[config.mk]
export PLATFORM = ihp-sg13g2
export DESIGN_NAME = write_txn_tracker
export DESIGN_NICKNAME = d
export VERILOG_FILES = /design/src/rtl/write_txn_tracker.sv
export SDC_FILE = /design/constraint.sdc
export NUM_CORES = 1
export LEC_CHECK = 0
export BUFFER_PORTS_ARGS = -buffer_cell sg13g2_buf_2
export CAP_MARGIN = 10
export CORE_MARGIN = 17
export CORE_UTILIZATION = 61
export CTS_CLUSTER_DIAMETER = 200
export CTS_CLUSTER_SIZE = 4
export DETAILED_ROUTE_END_ITERATION = 6
export PLACE_DENSITY = 0.89
export SETUP_SLACK_MARGIN = 0.2
export SLEW_MARGIN = 25
export SYNTH_ARGS = -nofsm -noshare
export SYNTH_HDL_FRONTEND = slang
export SYNTH_SLANG_ARGS = --single-unit
[constraint.sdc]
create_clock -name clk_i -period 3.9 [get_ports clk_i]
set_clock_uncertainty 0.15 [all_clocks]
set_input_delay 0.585 -clock clk_i [delete_from_list [all_inputs] [get_ports clk_i]]
set_output_delay 0.585 -clock clk_i [all_outputs]
set_load 0.02 [all_outputs]
[src/rtl/write_txn_tracker.sv]
// Tracks up to NumSlots outstanding AXI write transactions observed on AW/W/B,
// enforcing per-phase cycle budgets and flagging protocol violations.
module write_txn_tracker #(
    parameter int NumSlots = 4,
    parameter int IdWidth  = 6,
    parameter int CntWidth = 10
) (
    input  logic                        clk_i,
    input  logic                        rst_ni,
    input  logic                        aw_valid_i,
    input  logic                        aw_ready_i,
    input  logic [IdWidth-1:0]          aw_id_i,
    input  logic                        w_valid_i,
    input  logic                        w_ready_i,
    input  logic                        w_last_i,
    input  logic                        b_valid_i,
    input  logic                        b_ready_i,
    input  logic [IdWidth-1:0]          b_id_i,
    input  logic [CntWidth-1:0]         budget_w_i,
    input  logic [CntWidth-1:0]         budget_b_i,
    input  logic                        clr_i,
    output logic                        aw_stall_o,
    output logic                        timeout_o,
    output logic [IdWidth-1:0]          timeout_id_o,
    output logic                        proto_err_o,
    output logic                        busy_o,
    output logic [$clog2(NumSlots):0]   txn_cnt_o
);

    localparam int SlotW = $clog2(NumSlots);
    localparam int TxnW  = SlotW + 1;

    typedef enum logic [1:0] {
        WRITE_IDLE     = 2'd0,
        WRITE_ADDRESS  = 2'd1,
        WRITE_DATA     = 2'd2,
        WRITE_RESPONSE = 2'd3
    } write_state_t;

    write_state_t          state_q [NumSlots];
    write_state_t          state_d [NumSlots];
    logic [IdWidth-1:0]    id_q    [NumSlots];
    logic [IdWidth-1:0]    id_d    [NumSlots];
    logic [CntWidth-1:0]   cnt_q   [NumSlots];
    logic [CntWidth-1:0]   cnt_d   [NumSlots];
    logic                  exp_q   [NumSlots];
    logic                  exp_d   [NumSlots];
    logic [SlotW-1:0]      fifo_q  [NumSlots];
    logic [SlotW-1:0]      fifo_d  [NumSlots];
    logic [SlotW-1:0]      rd_ptr_q, rd_ptr_d;
    logic [SlotW-1:0]      wr_ptr_q, wr_ptr_d;
    logic [SlotW:0]        q_cnt_q, q_cnt_d;
    logic                  timeout_q, timeout_d;
    logic [IdWidth-1:0]    timeout_id_q, timeout_id_d;
    logic                  proto_err_q, proto_err_d;
    logic                  busy_q, busy_d;
    logic [TxnW-1:0]       txn_cnt_q, txn_cnt_d;

    logic                  aw_hs_s, w_hs_s, b_hs_s;
    logic                  all_busy_s, id_hit_s, aw_stall_s;
    logic                  free_found_s, b_found_s;
    logic [SlotW-1:0]      free_idx_s, b_idx_s, head_s;
    logic                  q_empty_s, aw_take_s, w_take_s, b_take_s;
    logic                  tmo_found_s;
    logic [IdWidth-1:0]    tmo_id_s;
    logic                  proto_ev_s;

    assign aw_hs_s    = aw_valid_i & aw_ready_i;
    assign w_hs_s     = w_valid_i & w_ready_i;
    assign b_hs_s     = b_valid_i & b_ready_i;
    assign aw_stall_s = all_busy_s | id_hit_s;
    assign q_empty_s  = (q_cnt_q == '0);
    assign head_s     = fifo_q[rd_ptr_q];
    assign aw_take_s  = aw_hs_s & ~aw_stall_s;
    assign w_take_s   = w_hs_s & ~q_empty_s;
    assign b_take_s   = b_hs_s & b_found_s;
    assign proto_ev_s = (aw_hs_s & aw_stall_s) | (w_hs_s & q_empty_s) | (b_hs_s & ~b_found_s);

    // Scan registered slot state: free slot, duplicate AW ID, B match.
    always_comb begin
        all_busy_s   = 1'b1;
        id_hit_s     = 1'b0;
        free_found_s = 1'b0;
        free_idx_s   = '0;
        b_found_s    = 1'b0;
        b_idx_s      = '0;
        for (int i = 0; i < NumSlots; i++) begin
            if (state_q[i] == WRITE_IDLE) begin
                all_busy_s = 1'b0;
                if (!free_found_s) begin
                    free_found_s = 1'b1;
                    free_idx_s   = SlotW'(i);
                end else begin
                    free_idx_s   = free_idx_s;
                end
            end else begin
                id_hit_s = id_hit_s | (id_q[i] == aw_id_i);
            end
            if ((state_q[i] == WRITE_RESPONSE) && (id_q[i] == b_id_i) && !b_found_s) begin
                b_found_s = 1'b1;
                b_idx_s   = SlotW'(i);
            end else begin
                b_idx_s   = b_idx_s;
            end
        end
    end

    // Per-slot next state, budget counters, timeout detection and W queue.
    always_comb begin
        fifo_d      = fifo_q;
        rd_ptr_d    = rd_ptr_q;
        wr_ptr_d    = wr_ptr_q;
        q_cnt_d     = q_cnt_q;
        tmo_found_s = 1'b0;
        tmo_id_s    = '0;
        for (int i = 0; i < NumSlots; i++) begin
            logic trans_v;
            state_d[i] = state_q[i];
            id_d[i]    = id_q[i];
            cnt_d[i]   = cnt_q[i];
            exp_d[i]   = exp_q[i];
            trans_v    = 1'b1;
            if (aw_take_s && (free_idx_s == SlotW'(i))) begin
                state_d[i] = WRITE_ADDRESS;
                id_d[i]    = aw_id_i;
                cnt_d[i]   = budget_w_i;
            end else if (w_take_s && (head_s == SlotW'(i)) &&
                         (w_last_i || (state_q[i] == WRITE_ADDRESS))) begin
                if (w_last_i) begin
                    state_d[i] = WRITE_RESPONSE;
                    cnt_d[i]   = budget_b_i;
                end else begin
                    state_d[i] = WRITE_DATA;
                    cnt_d[i]   = (cnt_q[i] != '0) ? cnt_q[i] - CntWidth'(1) : cnt_q[i];
                end
            end else if (b_take_s && (b_idx_s == SlotW'(i))) begin
                state_d[i] = WRITE_IDLE;
                cnt_d[i]   = '0;
            end else begin
                trans_v    = 1'b0;
            end

            // Each phase may time out only once; a fresh phase re-arms it.
            if (trans_v) begin
                exp_d[i] = 1'b0;
            end else if (state_q[i] != WRITE_IDLE) begin
                if (cnt_q[i] != '0) begin
                    cnt_d[i] = cnt_q[i] - CntWidth'(1);
                end else if (!exp_q[i]) begin
                    exp_d[i] = 1'b1;
                    if (!tmo_found_s) begin
                        tmo_found_s = 1'b1;
                        tmo_id_s    = id_q[i];
                    end else begin
                        tmo_id_s    = tmo_id_s;
                    end
                end else begin
                    exp_d[i] = exp_q[i];
                end
            end else begin
                exp_d[i] = exp_q[i];
            end
        end

        if (aw_take_s) begin
            fifo_d[wr_ptr_q] = free_idx_s;
            wr_ptr_d         = wr_ptr_q + SlotW'(1);
        end else begin
            wr_ptr_d         = wr_ptr_q;
        end
        if (w_take_s && w_last_i) begin
            rd_ptr_d = rd_ptr_q + SlotW'(1);
        end else begin
            rd_ptr_d = rd_ptr_q;
        end
        q_cnt_d = q_cnt_q + (SlotW+1)'(aw_take_s) - (SlotW+1)'(w_take_s & w_last_i);
    end

    // Sticky flags and occupancy; a new event outranks a same-cycle clear.
    always_comb begin
        proto_err_d = proto_ev_s | (proto_err_q & ~clr_i);
        timeout_d   = tmo_found_s | (timeout_q & ~clr_i);
        if (tmo_found_s && !(timeout_q && !clr_i)) begin
            timeout_id_d = tmo_id_s;
        end else if (clr_i) begin
            timeout_id_d = '0;
        end else begin
            timeout_id_d = timeout_id_q;
        end
        txn_cnt_d = '0;
        for (int i = 0; i < NumSlots; i++) begin
            if (state_d[i] != WRITE_IDLE) begin
                txn_cnt_d = txn_cnt_d + TxnW'(1);
            end else begin
                txn_cnt_d = txn_cnt_d;
            end
        end
        busy_d = (txn_cnt_d != '0);
    end

    // State registers with asynchronous active-low reset.
    always_ff @(posedge clk_i or negedge rst_ni) begin
        if (!rst_ni) begin
            for (int i = 0; i < NumSlots; i++) begin
                state_q[i] <= WRITE_IDLE;
                id_q[i]    <= '0;
                cnt_q[i]   <= '0;
                exp_q[i]   <= 1'b0;
                fifo_q[i]  <= '0;
            end
            rd_ptr_q     <= '0;
            wr_ptr_q     <= '0;
            q_cnt_q      <= '0;
            timeout_q    <= 1'b0;
            timeout_id_q <= '0;
            proto_err_q  <= 1'b0;
            busy_q       <= 1'b0;
            txn_cnt_q    <= '0;
        end else begin
            for (int i = 0; i < NumSlots; i++) begin
                state_q[i] <= state_d[i];
                id_q[i]    <= id_d[i];
                cnt_q[i]   <= cnt_d[i];
                exp_q[i]   <= exp_d[i];
                fifo_q[i]  <= fifo_d[i];
            end
            rd_ptr_q     <= rd_ptr_d;
            wr_ptr_q     <= wr_ptr_d;
            q_cnt_q      <= q_cnt_d;
            timeout_q    <= timeout_d;
            timeout_id_q <= timeout_id_d;
            proto_err_q  <= proto_err_d;
            busy_q       <= busy_d;
            txn_cnt_q    <= txn_cnt_d;
        end
    end

    assign aw_stall_o   = aw_stall_s;
    assign timeout_o    = timeout_q;
    assign timeout_id_o = timeout_id_q;
    assign proto_err_o  = proto_err_q;
    assign busy_o       = busy_q;
    assign txn_cnt_o    = txn_cnt_q;

endmodule

# Word level (Yosys, flattened, before mapping)
# Index checks and enable logic that the tools add are counted.
[classes]
add_sub_neg = 11
n_mul = 0
n_div = 0
n_lt_le_gt_ge = 3
n_eq_ne = 29
shifts = 0
muxes = 140
bitwise = 26
reduce_logical = 66
[op_table]
columns = ["operator", "count"]
rows = [
  ["2-to-1 mux 10 bit", 32],
  ["2-to-1 mux 6 bit", 21],
  ["2-to-1 mux 1 bit", 60],
  ["== test 6 bit", 8],
  ["2-to-1 mux 2 bit", 21],
  ["nonzero test 10 bit", 4],
  ["subtractor 10 x 1 -> 10 bit, second input constant", 4],
  ["logical AND 1 bit", 27],
  ["nonzero test 2 bit", 13],
  ["== test 2 bit, second input constant", 10],
  ["== test 2 x 1 -> 1 bit, second input constant", 7],
  ["zero test 2 bit", 7],
  ["AND 1 bit", 12],
  ["adder 3 x 1 -> 3 bit, second input constant", 3],
  ["2-to-1 mux 3 bit", 3],
  ["bitwise mux 8 bit", 1],
  ["!= test 2 x 1 -> 1 bit, second input constant", 4],
  ["OR 1 bit", 8],
  ["AND reduction 2 bit", 4],
  ["greater-or-equal comparator 3 bit, second input constant", 2],
  ["inverter 2 -> 3 bit", 2],
  ["zero test 1 bit", 5],
  ["adder 2 x 1 -> 2 bit, second input constant", 2],
  ["binary-select mux 2 bit (select 2 bit)", 1],
  ["8 further kinds", 14],
]
[word_totals]
regBits = 103
latch_bits = 0
mem_bits_rw = 0
mem_bits_ro = 0
input_bits = 42
out_inout_bits = 13
wordCells = 303
mem_count = 0

# Longest topological paths before layout
# Gate-level depths: netlist (run 1).
[depth]
word_depth = 34
mapped_depth = 13

# Worst setup path after synthesis (run 1)
# Ideal clock, no wire load.
[synth_timing]
path_type = "input port to flip-flop"
start = "input port aw_id_i[4]"
end = "register cnt_q[1] (netlist name)"
setup_time_ps = 125
arrival_ps = 1833
setup_slack_ps = 1792
stages = 11
path_buffers = 4
cell_sequence = "buf_4 > xor2_1 > nor4_1 > nand4_1 > and4_1 > buf_4 > and2_1 > buf_2 > buf_2 > a221oi_1 > o21ai_1"
[synth_lines]
columns = ["element", "line", "rtl"]
rows = [
  ["start: declaration", "12", "input logic [IdWidth-1:0] aw_id_i,"],
  ["end signal: indexed assignment", "223", "cnt_q[i] <= cnt_d[i];"],
  ["end: declaration", "44", "logic [CntWidth-1:0] cnt_q [NumSlots];"],
]

# Worst setup path after layout (run 1)
[layout_timing]
start = "input port b_id_i[4]"
end = "register timeout_id_q[1], in the netlist timeout_id_o[1]"
[layout_between]
elab_chain_len = 34
elab_cells_between_ends = 74
cone_classes = "eq/ne (7); mux (49); bitwise (1); reduce/logical (17)"
[layout_rtl]
columns = ["element", "line", "rtl"]
rows = [
  ["start: declaration", "18", "input logic [IdWidth-1:0] b_id_i,"],
  ["== test 6 bit", "99", "if ((state_q[i] == WRITE_RESPONSE) && (id_q[i] == b_id_i) && !b_found_s) begin"],
  ["logical AND 1 bit", "99", ""],
  ["2-to-1 mux 1 bit", "99", ""],
  ["zero test 1 bit", "99", ""],
  ["logical AND 1 bit", "99", ""],
  ["2-to-1 mux 1 bit", "99", ""],
  ["zero test 1 bit", "99", ""],
  ["logical AND 1 bit", "99", ""],
  ["[18 not listed]", "-", ""],
  ["2-to-1 mux 6 bit", "146", "end else if (state_q[i] != WRITE_IDLE) begin"],
  ["2-to-1 mux 6 bit", "144", "if (trans_v) begin"],
  ["2-to-1 mux 6 bit", "151", "if (!tmo_found_s) begin"],
  ["2-to-1 mux 6 bit", "149", "end else if (!exp_q[i]) begin"],
  ["2-to-1 mux 6 bit", "147", "if (cnt_q[i] != '0) begin"],
  ["2-to-1 mux 6 bit", "146", ""],
  ["2-to-1 mux 6 bit", "144", ""],
  ["2-to-1 mux 6 bit", "183", "if (tmo_found_s && !(timeout_q && !clr_i)) begin"],
  ["end signal: assignment", "231", "timeout_id_q <= timeout_id_d;"],
  ["end: declaration", "54", "logic [IdWidth-1:0] timeout_id_q, timeout_id_d;"],
]
# Parallel ways exist; a longest one is shown, timed or not.
# A chain may end at the register's enable or synchronous reset.

==> key figures, run 1 <==
Placement
  – Global placer's final weighted congestion: 0.5283
  – DP Wirelength: 20.10 mm
  – PortBufs: 54

Yosys
  – Syn Inst Count: 821
  – Cell variety after synth: 36
  – Yosys warning total: 1
  – Area leader, netlist: dfrbpq_1
  – Synth area leaders: dfrbpq_1, mux2_1, o21ai_1
  – Syn Std Cell Area: 12,610 um2
  – Ys flop type: dfrbpq_1
  – Synth top area share: 0.4003
  – Most common library cells after synthesis: dfrbpq_1, o21ai_1, nand2_1, nand3_1, xor2_1
  – Register area share after synthesis: 0.4003
  – Net Count, Synth: 863
  – Most common cell in the netlist: dfrbpq_1
  – Syn avg cell area: 15.35 um2
  – Synth Register Bits: approximately 100

STA
  – Tmin final: 2667 ps
  – Final setup vio count: 0
  – FMAX: between 300 and 400 MHz
  – Slew headroom: 0.7899
  – RSZ-0062 raised after global routing: false
  – Crit share post-route: 0.6839
  – Final hold violations: 0
  – Number of max-fanout violations in the final report: 1
  – Sum Neg Setup Slack: 0 ps
  – Final Max Tran Viols: 0
  – Worst-Margin Slew: 526.9 ps

Routing
  – 1st-pass router iterations: 5
  – DR WL Metal3: ~11 mm
  – # DRC: 0
  – WL per Instance: 29.97 um
  – Iteration-0 DRC Markers: 534
  – Routed length on Metal4: 2.287 mm
  – WL final: 26.41 mm
  – WL Metal2: 12.76 mm
  – Vias: between 6,000 and 7,000
  – DRT antenna net count: 0
  – Mean number of vias per cell: approximately 7

Worst setup path
  – Worst-case reg-to-reg path depth: 8
  – Critical path's largest stage delay: 460 ps
  – Arrival @ worst endpoint: 2680 ps
  – Critical Path Sink Type: flop
  – Crit Path Category: input port to flop
  – Worst path depth: 9
  – Critical Path RT: between 3000 and 4000 ps
  – Register-to-register setup slack: about 1400 ps
  – Top Family by Delay on Critical Path: simple AND/OR/NAND/NOR gates
  – Cell Chain, Critical Path: buf_2 -> xor2_1 -> nor3_1 -> nand4_1 -> and4_1 -> a221oi_1 -> and3_1 -> a22oi_1 -> o21ai_1
  – Crit start category: input port
  – Slowest CP cell: nand4_1
  – Crit path buf inv count: 1
  – Largest fanout on the critical path: 7

Power
  – Part of the power in registers: 0.494
  – Max VDD drop: 4.910 mV
  – Final Power: ~4800 uW
  – PwrDens: 353.0 nW/um2
  – Logic pwr share: 0.311
  – Clock power share: 0.195
  – Sw Ratio: 0.2983
  – LEAKAGE: around 0.49 uW
  – Power Internal: 3365 uW
  – Net Sw Power: 1430 uW

Run status
  – Status: finished with violations
  – Violated checks: max-fanout violations

Clock tree
  – Clock H-tree levels: 4
  – Clock Path Buffers: 2
  – Hold buffers post-CTS: 0
  – Resized Gates After CTS: 0
  – CTS tree: done
  – Num CTS Buffers: 17
  – Setup Buffers After CTS: 0
  – CTS clk-pin slew, worst paths: 30 ps
  – Clk sinks: 103
  – Clock Latency Late Sink: around 300 ps
  – CTS Root Cell: buf_8

Floorplanning
  – Vert. Die Dim: between 150 and 200 um
  – Area of the core: ~20,000 um2
  – Rows: 37
  – IO Pins: 55
  – Tap Count: 0
  – Die area: 31,600 um2
  – Initial Utilization: 0.6301
  – DIE WIDTH: 177.8 um

Finish
  – Antenna cells: 0
  – Final core utilization: 0.6790
  – Fraction of layout cells with a size suffix above 1: 0.1022
  – NumNets Final: 916
  – Area grow syn2layout: 7.758%

GRT
  – Metal2 usage: 0.2913
  – Vias in the first global route: 6,025
  – All-Layer GR Usage: 0.1142
  – GR Layer Usage Metal4: 0.005425
  – Antenna violations before repair: 0
  – GR peak layer: Metal2
  – First-pass GRT wire length: 41.21 mm
  – GR Overflow Total: 0
  – Pin count of the biggest net entering global routing: 17
  – Global Route Metal3 Usage: 0.1723

Worst hold path
  – Hold depth: 1
  – Hold Crit Class: flop to flop

Job
  – Max-Cap Viols: 0
logic make-up (layout without fill, tap and decap cells):
kind of cell	Yosys count	count (layout)	synth area share
multiplexers	47	47	0.07082
AND/OR/NAND/NOR	326	326	0.2381
buffers and inverters	97	157	0.06535
AO/OA/AOI/OAI	168	168	0.1334
XOR/XNOR	80	80	0.09212
flip-flops	103	103	0.4003
power by group through the flow:
stage	clock (uW)	combinational, uW	sequential, uW
after CTS	940	1460	2360
after floorplan	0	1200	2270
after global placement	0	1390	2360
final	935	1490	2370
after detailed placement	0	1430	2370
after global routing	978	1630	2410
sequential cells by signal (all words and copies together), names as in the netlist:
register,cells
timeout_o,1
id_q,24
rd_ptr_q,2
txn_cnt_o,3
timeout_id_o,6
fifo_q,8
cnt_q,40
exp_q,4
proto_err_o,1
state_q,8
wr_ptr_q,2
busy_o,1
q_cnt_q,3
path summary, 6_finish.rpt:
| path | end | startpoint |
|---|---|---|
| worst max-delay path | timeout_id_o[1] | b_id_i[4] |
| worst min-delay path | q_cnt_q[2] | q_cnt_q[2] |
| worst max register to register | timeout_id_o[1] | id_q[23] |
| worst min register to register | q_cnt_q[2] | q_cnt_q[2] |
| max in group asynchronous | timeout_id_o[0] | rst_ni |
| min in group asynchronous | cnt_q[3] | rst_ni |
per-layer routing:
metal | share of wire | vias up
Metal3 | 0.42 | 389
Metal2 | 0.48 | 2870
Metal4 | 0.087 | 15
Metal5 | 0.0067 | -
Metal1 | - | 3041
final cells by class:
| cell class | instances | area (um2) |
|---|---|---|
| clock buffer | 17 | 749.3 |
| multi-input combinational | 621 | 6737 |
| inverter | 28 | 152.4 |
| timing repair buffer | 103 | 851.0 |
| clock inverter | 9 | 48.99 |
| fill | 960 | 6421 |
| sequential | 103 | 5046 |
layout by cell type, fill, tap and decap left out, drive strengths merged:
cell,Yosys,routed
or3,5,5
nand4,9,9
a21oi,43,43
xnor2,32,32
a21o,7,7
dfrbpq,103,103
nand2b,28,28
nand2,60,60
and2,26,26
a22oi,21,21
a221oi,13,13
inv,28,37
nand3b,9,9
buf,69,120
o21ai,84,84
nor2b,18,18
nand3,58,58
or4,4,4
xor2,48,48
and3,7,7
nor4,17,17
and4,2,2
or2,12,12
mux2,45,45
nor3,28,28
mux4,2,2
nor2,43,43
through the flow:
stage                     setup slack, ps  instances  hold WS, ps  area, um2
after floorplan                      1792        821        109.2      12610
after global placement               1036        855        120.7      12790
after detailed placement             1010        855        129.7      12790
after CTS                            1313        881        140.5      13580
after global routing                 1127        881        153.7      13580
final                                1233        881        135.1      13580
No activity file was read; power rests on OpenSTA's default activity.
==> run 2: changes to the inputs <==
==> constraint.sdc (replaced) <==
create_clock -name clk_i -period 2.8 [get_ports clk_i]
set_clock_uncertainty 0.15 [all_clocks]
set_input_delay 0.42 -clock clk_i [delete_from_list [all_inputs] [get_ports clk_i]]
set_output_delay 0.42 -clock clk_i [all_outputs]
set_load 0.02 [all_outputs]
==> run 2 against run 1 <==
The run still ends with max-fanout violations unresolved. Setup slack got worse by 700 ps. Wire length fell by 2.0%. Register-to-register slack worse by 840 ps. First-iteration DRC count down 4.9%.
==> key figures, run 2 (same netlist as run 1, synthesis figures left out) <==
Finish
  – Antenna cells: 0 (unchanged)
  – Multi-input logic area: 6737 um2 (unchanged)
  – Max reg flops: 40 (unchanged)
  – Largest regs: cnt_q (40), id_q (24)
  – Sequential cell area: 5046 um2 (unchanged)
  – Non-filler cells, final: 886 (+0.57%)
  – Most flop-heavy register: cnt_q
  – NumNets Final: 921 (+0.55%)
  – Fraction of layout cells with a size suffix above 1: 0.1005 (-0.001705)
  – Area grow syn2layout: 8.031%
  – Most common cell after layout, fill and taps aside: dfrbpq_1
  – Fillers: 912 (-5.0%)
  – Highest-count cells in the layout ignoring fill and taps: dfrbpq_1, o21ai_1, nand2_1

Floorplanning
  – IO Pins: 55 (unchanged)
  – Die area: 31,600 um2 (unchanged)
  – DIE WIDTH: 177.8 um (unchanged)
  – Initial Utilization: 0.6301 (unchanged)
  – Vert. Die Dim: 177.8 um (unchanged)
  – Rows: 37 (unchanged)
  – Area of the core: 20,010 um2 (unchanged)
  – Tap Count: 0 (unchanged)

STA
  – Tmin final: 2268 ps
  – RSZ-0062 raised after global routing: false
  – Final hold violations: 0 (unchanged)
  – Worst-Margin Slew: 439.3 ps (-87.59 ps)
  – Sum Neg Setup Slack: 0 ps (unchanged)
  – Slew headroom: 0.8248 (+0.03494)
  – Final setup vio count: 0 (unchanged)
  – Crit share post-route: 0.8098
  – Final setup margin: 532.5 ps (-700.2 ps)
  – Final Max Tran Viols: 0 (unchanged)
  – Number of max-fanout violations in the final report: 1 (unchanged)
  – FMAX: 441.0 MHz

Placement
  – PortBufs: 54 (unchanged)
  – DP Wirelength: 19.50 mm (-3.0%)
  – Dpl cells: 860 (+0.58%)
  – Post-place setup slack: 354.4 ps (-656.0 ps)
  – Global placer's final weighted congestion: 0.5239 (-0.83%)

Clock tree
  – Resized Gates After CTS: 0 (unchanged)
  – Clock H-tree levels: 4 (unchanged)
  – CTS Root Cell: buf_8
  – Clock Path Buffers: 2 (unchanged)
  – Hold buffers post-CTS: 0 (unchanged)
  – CTS clk-pin slew, worst paths: 30 ps (about the same)
  – Clk sinks: 103 (unchanged)
  – Num CTS Buffers: 17 (unchanged)
  – Setup Buffers After CTS: 0 (unchanged)
  – CTS tree: done
  – Clock Latency Late Sink: 300 ps (about the same)

Worst setup path
  – Largest fanout on the critical path: 8 (+1)
  – Arrival @ worst endpoint: 2300 ps (-380 ps)
  – Worst reg2reg startpoint: state_q[4]
  – Crit start category: flop
  – Critical Path RT: 2830 ps (-1080 ps)
  – CP startpoint: state_q[4]
  – Critical Path Sink Type: flop
  – Crit Path Category: flop to flop

Worst hold path
  – Worst Hold Launch: timeout_id_o[1]
  – Hold Crit Class: flop to flop

Routing
  – Mean number of vias per cell: 7.188 (+0.29%)
  – DRT antenna net count: 0 (unchanged)
  – # DRC: 0 (unchanged)
  – WL final: 25.87 mm (-2.0%)
  – Vias: 6,369 (+0.86%)
  – WL per Instance: 29.19 um (-2.6%)
  – Iteration-0 DRC Markers: 508 (-4.9%)
  – 1st-pass router iterations: 5 (unchanged)

GRT
  – Vias in the first global route: 6,126 (+1.7%)
  – Pin count of the biggest net entering global routing: 17 (unchanged)
  – GR Overflow Total: 0 (unchanged)
  – First-pass GRT wire length: 40.59 mm (-1.5%)
  – Antenna violations before repair: 0 (unchanged)
  – All-Layer GR Usage: 0.1113 (-0.002887)

Job
  – Max-Cap Viols: 0 (unchanged)

Power
  – PwrDens: 490.0 nW/um2 (+39%)
  – Max VDD drop: 5.870 mV (+20%)
  – LEAKAGE: 0.4944 uW (+1.6%)

Run status
  – Status: finished with violations
  – Violated checks: max-fanout violations
-- run 2: worst paths after layout --
check	slack, ps	endpoint	cells after the start
max	530	cnt_q[10]	11
min	140	timeout_id_o[1]	2
max reg2reg	530	cnt_q[10]	11
min reg2reg	140	timeout_id_o[1]	2
max in group asynchronous	1580	timeout_o	4
min in group asynchronous	180	cnt_q[37]	1
-- run 2: report_power, final --
part | internal, uW | switching, uW
Sequential | 2860 | 435
Combinational | 964 | 1110
Clock | 865 | 442
-- run 2: routing by layer --
layer   share of wire  global-route usage  vias to the layer above  wire, um
Metal5         0.0026           0.0005643                        -        68
Metal4          0.078            0.009994                        6      2010
Metal3           0.43              0.1717                      352     11210
Metal2           0.49              0.2753                     2960     12580
Metal1              -                   -                     3051         -
-- run 2: final cells by class --
class | instances | share of cell area
multi-input combinational | 621 | 0.4947
sequential | 103 | 0.3705
timing repair buffer | 108 | 0.06501
clock buffer | 17 | 0.05502
inverter | 28 | 0.01119
clock inverter | 9 | 0.003597
-- run 2: per-stage QoR --
stage	utilization	cell area, um2	hold WS (ps)	total power, uW
floorplan	-	12610	109.2	4834
global placement	0.6408	12820	119.9	5208
detailed placement	0.6408	12820	134.1	5272
CTS	0.6808	13620	144.4	6630
global route	0.6808	13620	155.3	6987
finish	0.6808	13620	140.4	6673
-- run 2: critical path, cell delays in order, from the launching register on --
cell and delay [ps]:
dfrbpq_1 230, nor2_1 190, nor4_1 220, nand4_1 280, nand4_1 140, buf_2 170
buf_1 180, buf_1 190, nand4_1 140, o21ai_1 90, o21ai_1 90, a21oi_1 80
==> run 3: changes to the inputs <==
--- a/config.mk
+++ b/config.mk
@@ -8,11 +8,11 @@
 export BUFFER_PORTS_ARGS = -buffer_cell sg13g2_buf_2
 export CAP_MARGIN = 10
 export CORE_MARGIN = 17
-export CORE_UTILIZATION = 61
+export CORE_UTILIZATION = 55
 export CTS_CLUSTER_DIAMETER = 200
 export CTS_CLUSTER_SIZE = 4
 export DETAILED_ROUTE_END_ITERATION = 6
-export PLACE_DENSITY = 0.89
+export PLACE_DENSITY = 0.85
 export SETUP_SLACK_MARGIN = 0.2
 export SLEW_MARGIN = 25
 export SYNTH_ARGS = -nofsm -noshare
==> constraint.sdc (replaced) <==
create_clock -name clk_i -period 2 [get_ports clk_i]
set_clock_uncertainty 0.15 [all_clocks]
set_input_delay 0.3 -clock clk_i [delete_from_list [all_inputs] [get_ports clk_i]]
set_output_delay 0.3 -clock clk_i [all_outputs]
set_load 0.02 [all_outputs]
==> run 3 against run 2 <==
The flow finishes with violations (max-fanout violations, negative setup slack). Power rose by 57%. Clock power rose by 42%. Die area rose by 8.8%. First-iteration DRC count is 76% higher. Critical path depth is the same. Non-clock buffer count rose by 152. Critical endpoint is now timeout_id_o[2]. Sequential power is 41% higher. Register-to-register slack got worse by 640 ps.
==> key figures, run 3 (same netlist as run 1, synthesis figures left out) <==
Run status
  – Status: finished with violations
  – Violated checks: max-fanout violations, negative setup slack

Finish
  – Area grow syn2layout: 23.43%
  – Max reg flops: 40 (unchanged)
  – NumNets Final: 1,073 (+17%)
  – Most common cell after layout, fill and taps aside: buf_1
  – Most flop-heavy register: cnt_q
  – Antenna cells: 0 (unchanged)
  – Highest-count cells in the layout ignoring fill and taps: buf_1, dfrbpq_1, buf_2
  – Fraction of layout cells with a size suffix above 1: 0.2119 (+0.1115)
  – Largest regs: cnt_q (40), id_q (24)
  – Final instance area: 15,560 um2 (+14%)

STA
  – Final setup margin: -105.4 ps (-637.9 ps)
  – Tmin final: 2105 ps (-162.1 ps)
  – Crit share post-route: 1.053 (+0.2429)
  – Sum Neg Setup Slack: -593.7 ps (-593.7 ps)
  – Final hold violations: 0 (unchanged)
  – Slew headroom: 0.8702 (+0.04542)
  – Final setup vio count: 10 (+10)
  – Hold WS: 98.05 ps (-42.33 ps)
  – FMAX: 475.0 MHz (+7.7%)
  – RSZ-0062 raised after global routing: true
  – Number of max-fanout violations in the final report: 1 (unchanged)
  – Final Max Tran Viols: 0 (unchanged)
  – Worst-Margin Slew: 325.4 ps (-113.9 ps)

Power
  – Final Power: 10,470 uW (+57%)
  – PwrDens: 672.5 nW/um2 (+37%)
  – LEAKAGE: 0.5595 uW (+13%)
  – Max VDD drop: 10.37 mV (+77%)

Placement
  – Post-place setup slack: -133.2 ps (-487.7 ps)
  – PortBufs: 54 (unchanged)
  – Placed cell area: 13,470 um2 (+5.1%)
  – DP Wirelength: 21.13 mm (+8.3%)
  – Global placer's final weighted congestion: 0.5522 (+5.4%)

GRT
  – GR peak layer: Metal2
  – All-Layer GR Usage: 0.1135 (+0.002217)
  – Global Route Metal3 Usage: 0.1730 (+0.001314)
  – Metal2 usage: 0.2822 (+0.006890)
  – Pin count of the biggest net entering global routing: 17 (unchanged)
  – Vias in the first global route: 6,650 (+8.6%)
  – GR Layer Usage Metal4: 0.01198 (+0.001985)
  – First-pass GRT wire length: 44.65 mm (+10%)
  – Antenna violations before repair: 0 (unchanged)
  – GR Overflow Total: 0 (unchanged)

Worst setup path
  – Crit start category: flop
  – Largest fanout on the critical path: 6 (-2)
  – Worst reg2reg startpoint: id_q[17]
  – Critical Path RT: 2030 ps (-800 ps)
  – Critical path's largest stage delay: 320 ps (+40 ps)
  – Arrival @ worst endpoint: 2130 ps (-170 ps)
  – Cell Chain, Critical Path: xor2_1 -> nor3_1 -> a221oi_1 -> buf_1 -> a21oi_2 -> a221oi_1 -> buf_2 -> and3_2 -> buf_1 -> a22oi_1 -> o21ai_1
  – Crit Path Category: flop to flop
  – Slowest CP cell: a221oi_1
  – CP startpoint: id_q[17]
  – Critical Path Sink Type: flop

Routing
  – WL final: 34.32 mm (+33%)
  – # DRC: 0 (unchanged)
  – WL per Instance: 33.06 um (+13%)
  – Mean number of vias per cell: 7.346 (+2.2%)
  – Iteration-0 DRC Markers: 896 (+76%)
  – DRT antenna net count: 0 (unchanged)
  – 1st-pass router iterations: 5 (unchanged)
  – Vias: 7,625 (+20%)

Clock tree
  – Num CTS Buffers: 17 (unchanged)
  – CTS clk-pin slew, worst paths: 30 ps (about the same)
  – Clock Latency Late Sink: 310 ps (about the same)
  – CTS Root Cell: buf_8
  – Clock Path Buffers: 2 (unchanged)
  – CTS tree: done
  – Hold buffers post-CTS: 0 (unchanged)
  – Clk sinks: 103 (unchanged)
  – Clock H-tree levels: 4 (unchanged)

Floorplanning
  – Area of the core: 22,220 um2 (+11%)
  – Die area: 34,370 um2 (+8.8%)
  – Rows: 39 (+5.4%)
  – Tap Count: 0 (unchanged)
  – IO Pins: 55 (unchanged)
  – Initial Utilization: 0.5674 (-0.06278)
  – Vert. Die Dim: 185.4 um (+4.3%)
  – DIE WIDTH: 185.4 um (+4.3%)

Job
  – Max-Cap Viols: 0 (unchanged)

Worst hold path
  – Hold Crit Class: input port to async pin
-- run 3: critical path: cells and delay by family, from the launching register on --
family                 cells  cell delay [ps]
flip-flops                 1              220
AND/OR/NAND/NOR            2              300
XOR/XNOR                   1              180
AO/OA/AOI/OAI              5              750
buffers and inverters      3              390
-- run 3: worst paths after layout --
kind	endpoint	slack, ps	depth (start not counted)
max	timeout_id_o[2]	-110	11
min	cnt_q[34]	100	1
max reg2reg	timeout_id_o[2]	-110	11
min reg2reg	q_cnt_q[2]	140	1
max in group asynchronous	id_q[3]	1030	3
min in group clk_i	id_q[0]	100	2
-- run 3: where the power goes --
part	switching (uW)	total (uW)	internal [uW]
registers	616	4640	4030
logic	2080	3960	1890
clock network	644	1860	1210
total	3340	10500	7130
-- run 3: final cells by class --
class,instances,area [um2]
Clock buffer,17,749.3
Clock inverter,9,48.99
Fill cell,891,6659
Inverter,28,154.2
Multi-Input combinational cell,621,6985
Sequential cell,103,5068
Timing Repair Buffer,260,2555
-- run 3: what timing repair did --
action / CTS / global route
setup endpoints to repair: 53 / 82
setup buffers: 26 / 54
cloned: 0 / 0
pin swaps: 22 / 61
resized for setup: 39 / 98
-- run 3: per-layer routing --
metal / part of all wire / wire, um
Metal3: 0.39 / 13500
Metal5: 0.0095 / 326
Metal2: 0.43 / 14800
Metal4: 0.17 / 5696
-- run 3: through the flow --
stage,std cells,utilization
floorplan,821,-
global placement,932,0.6064
detailed placement,932,0.6064
CTS,984,0.6593
global route,1038,0.7003
finish,1038,0.7003
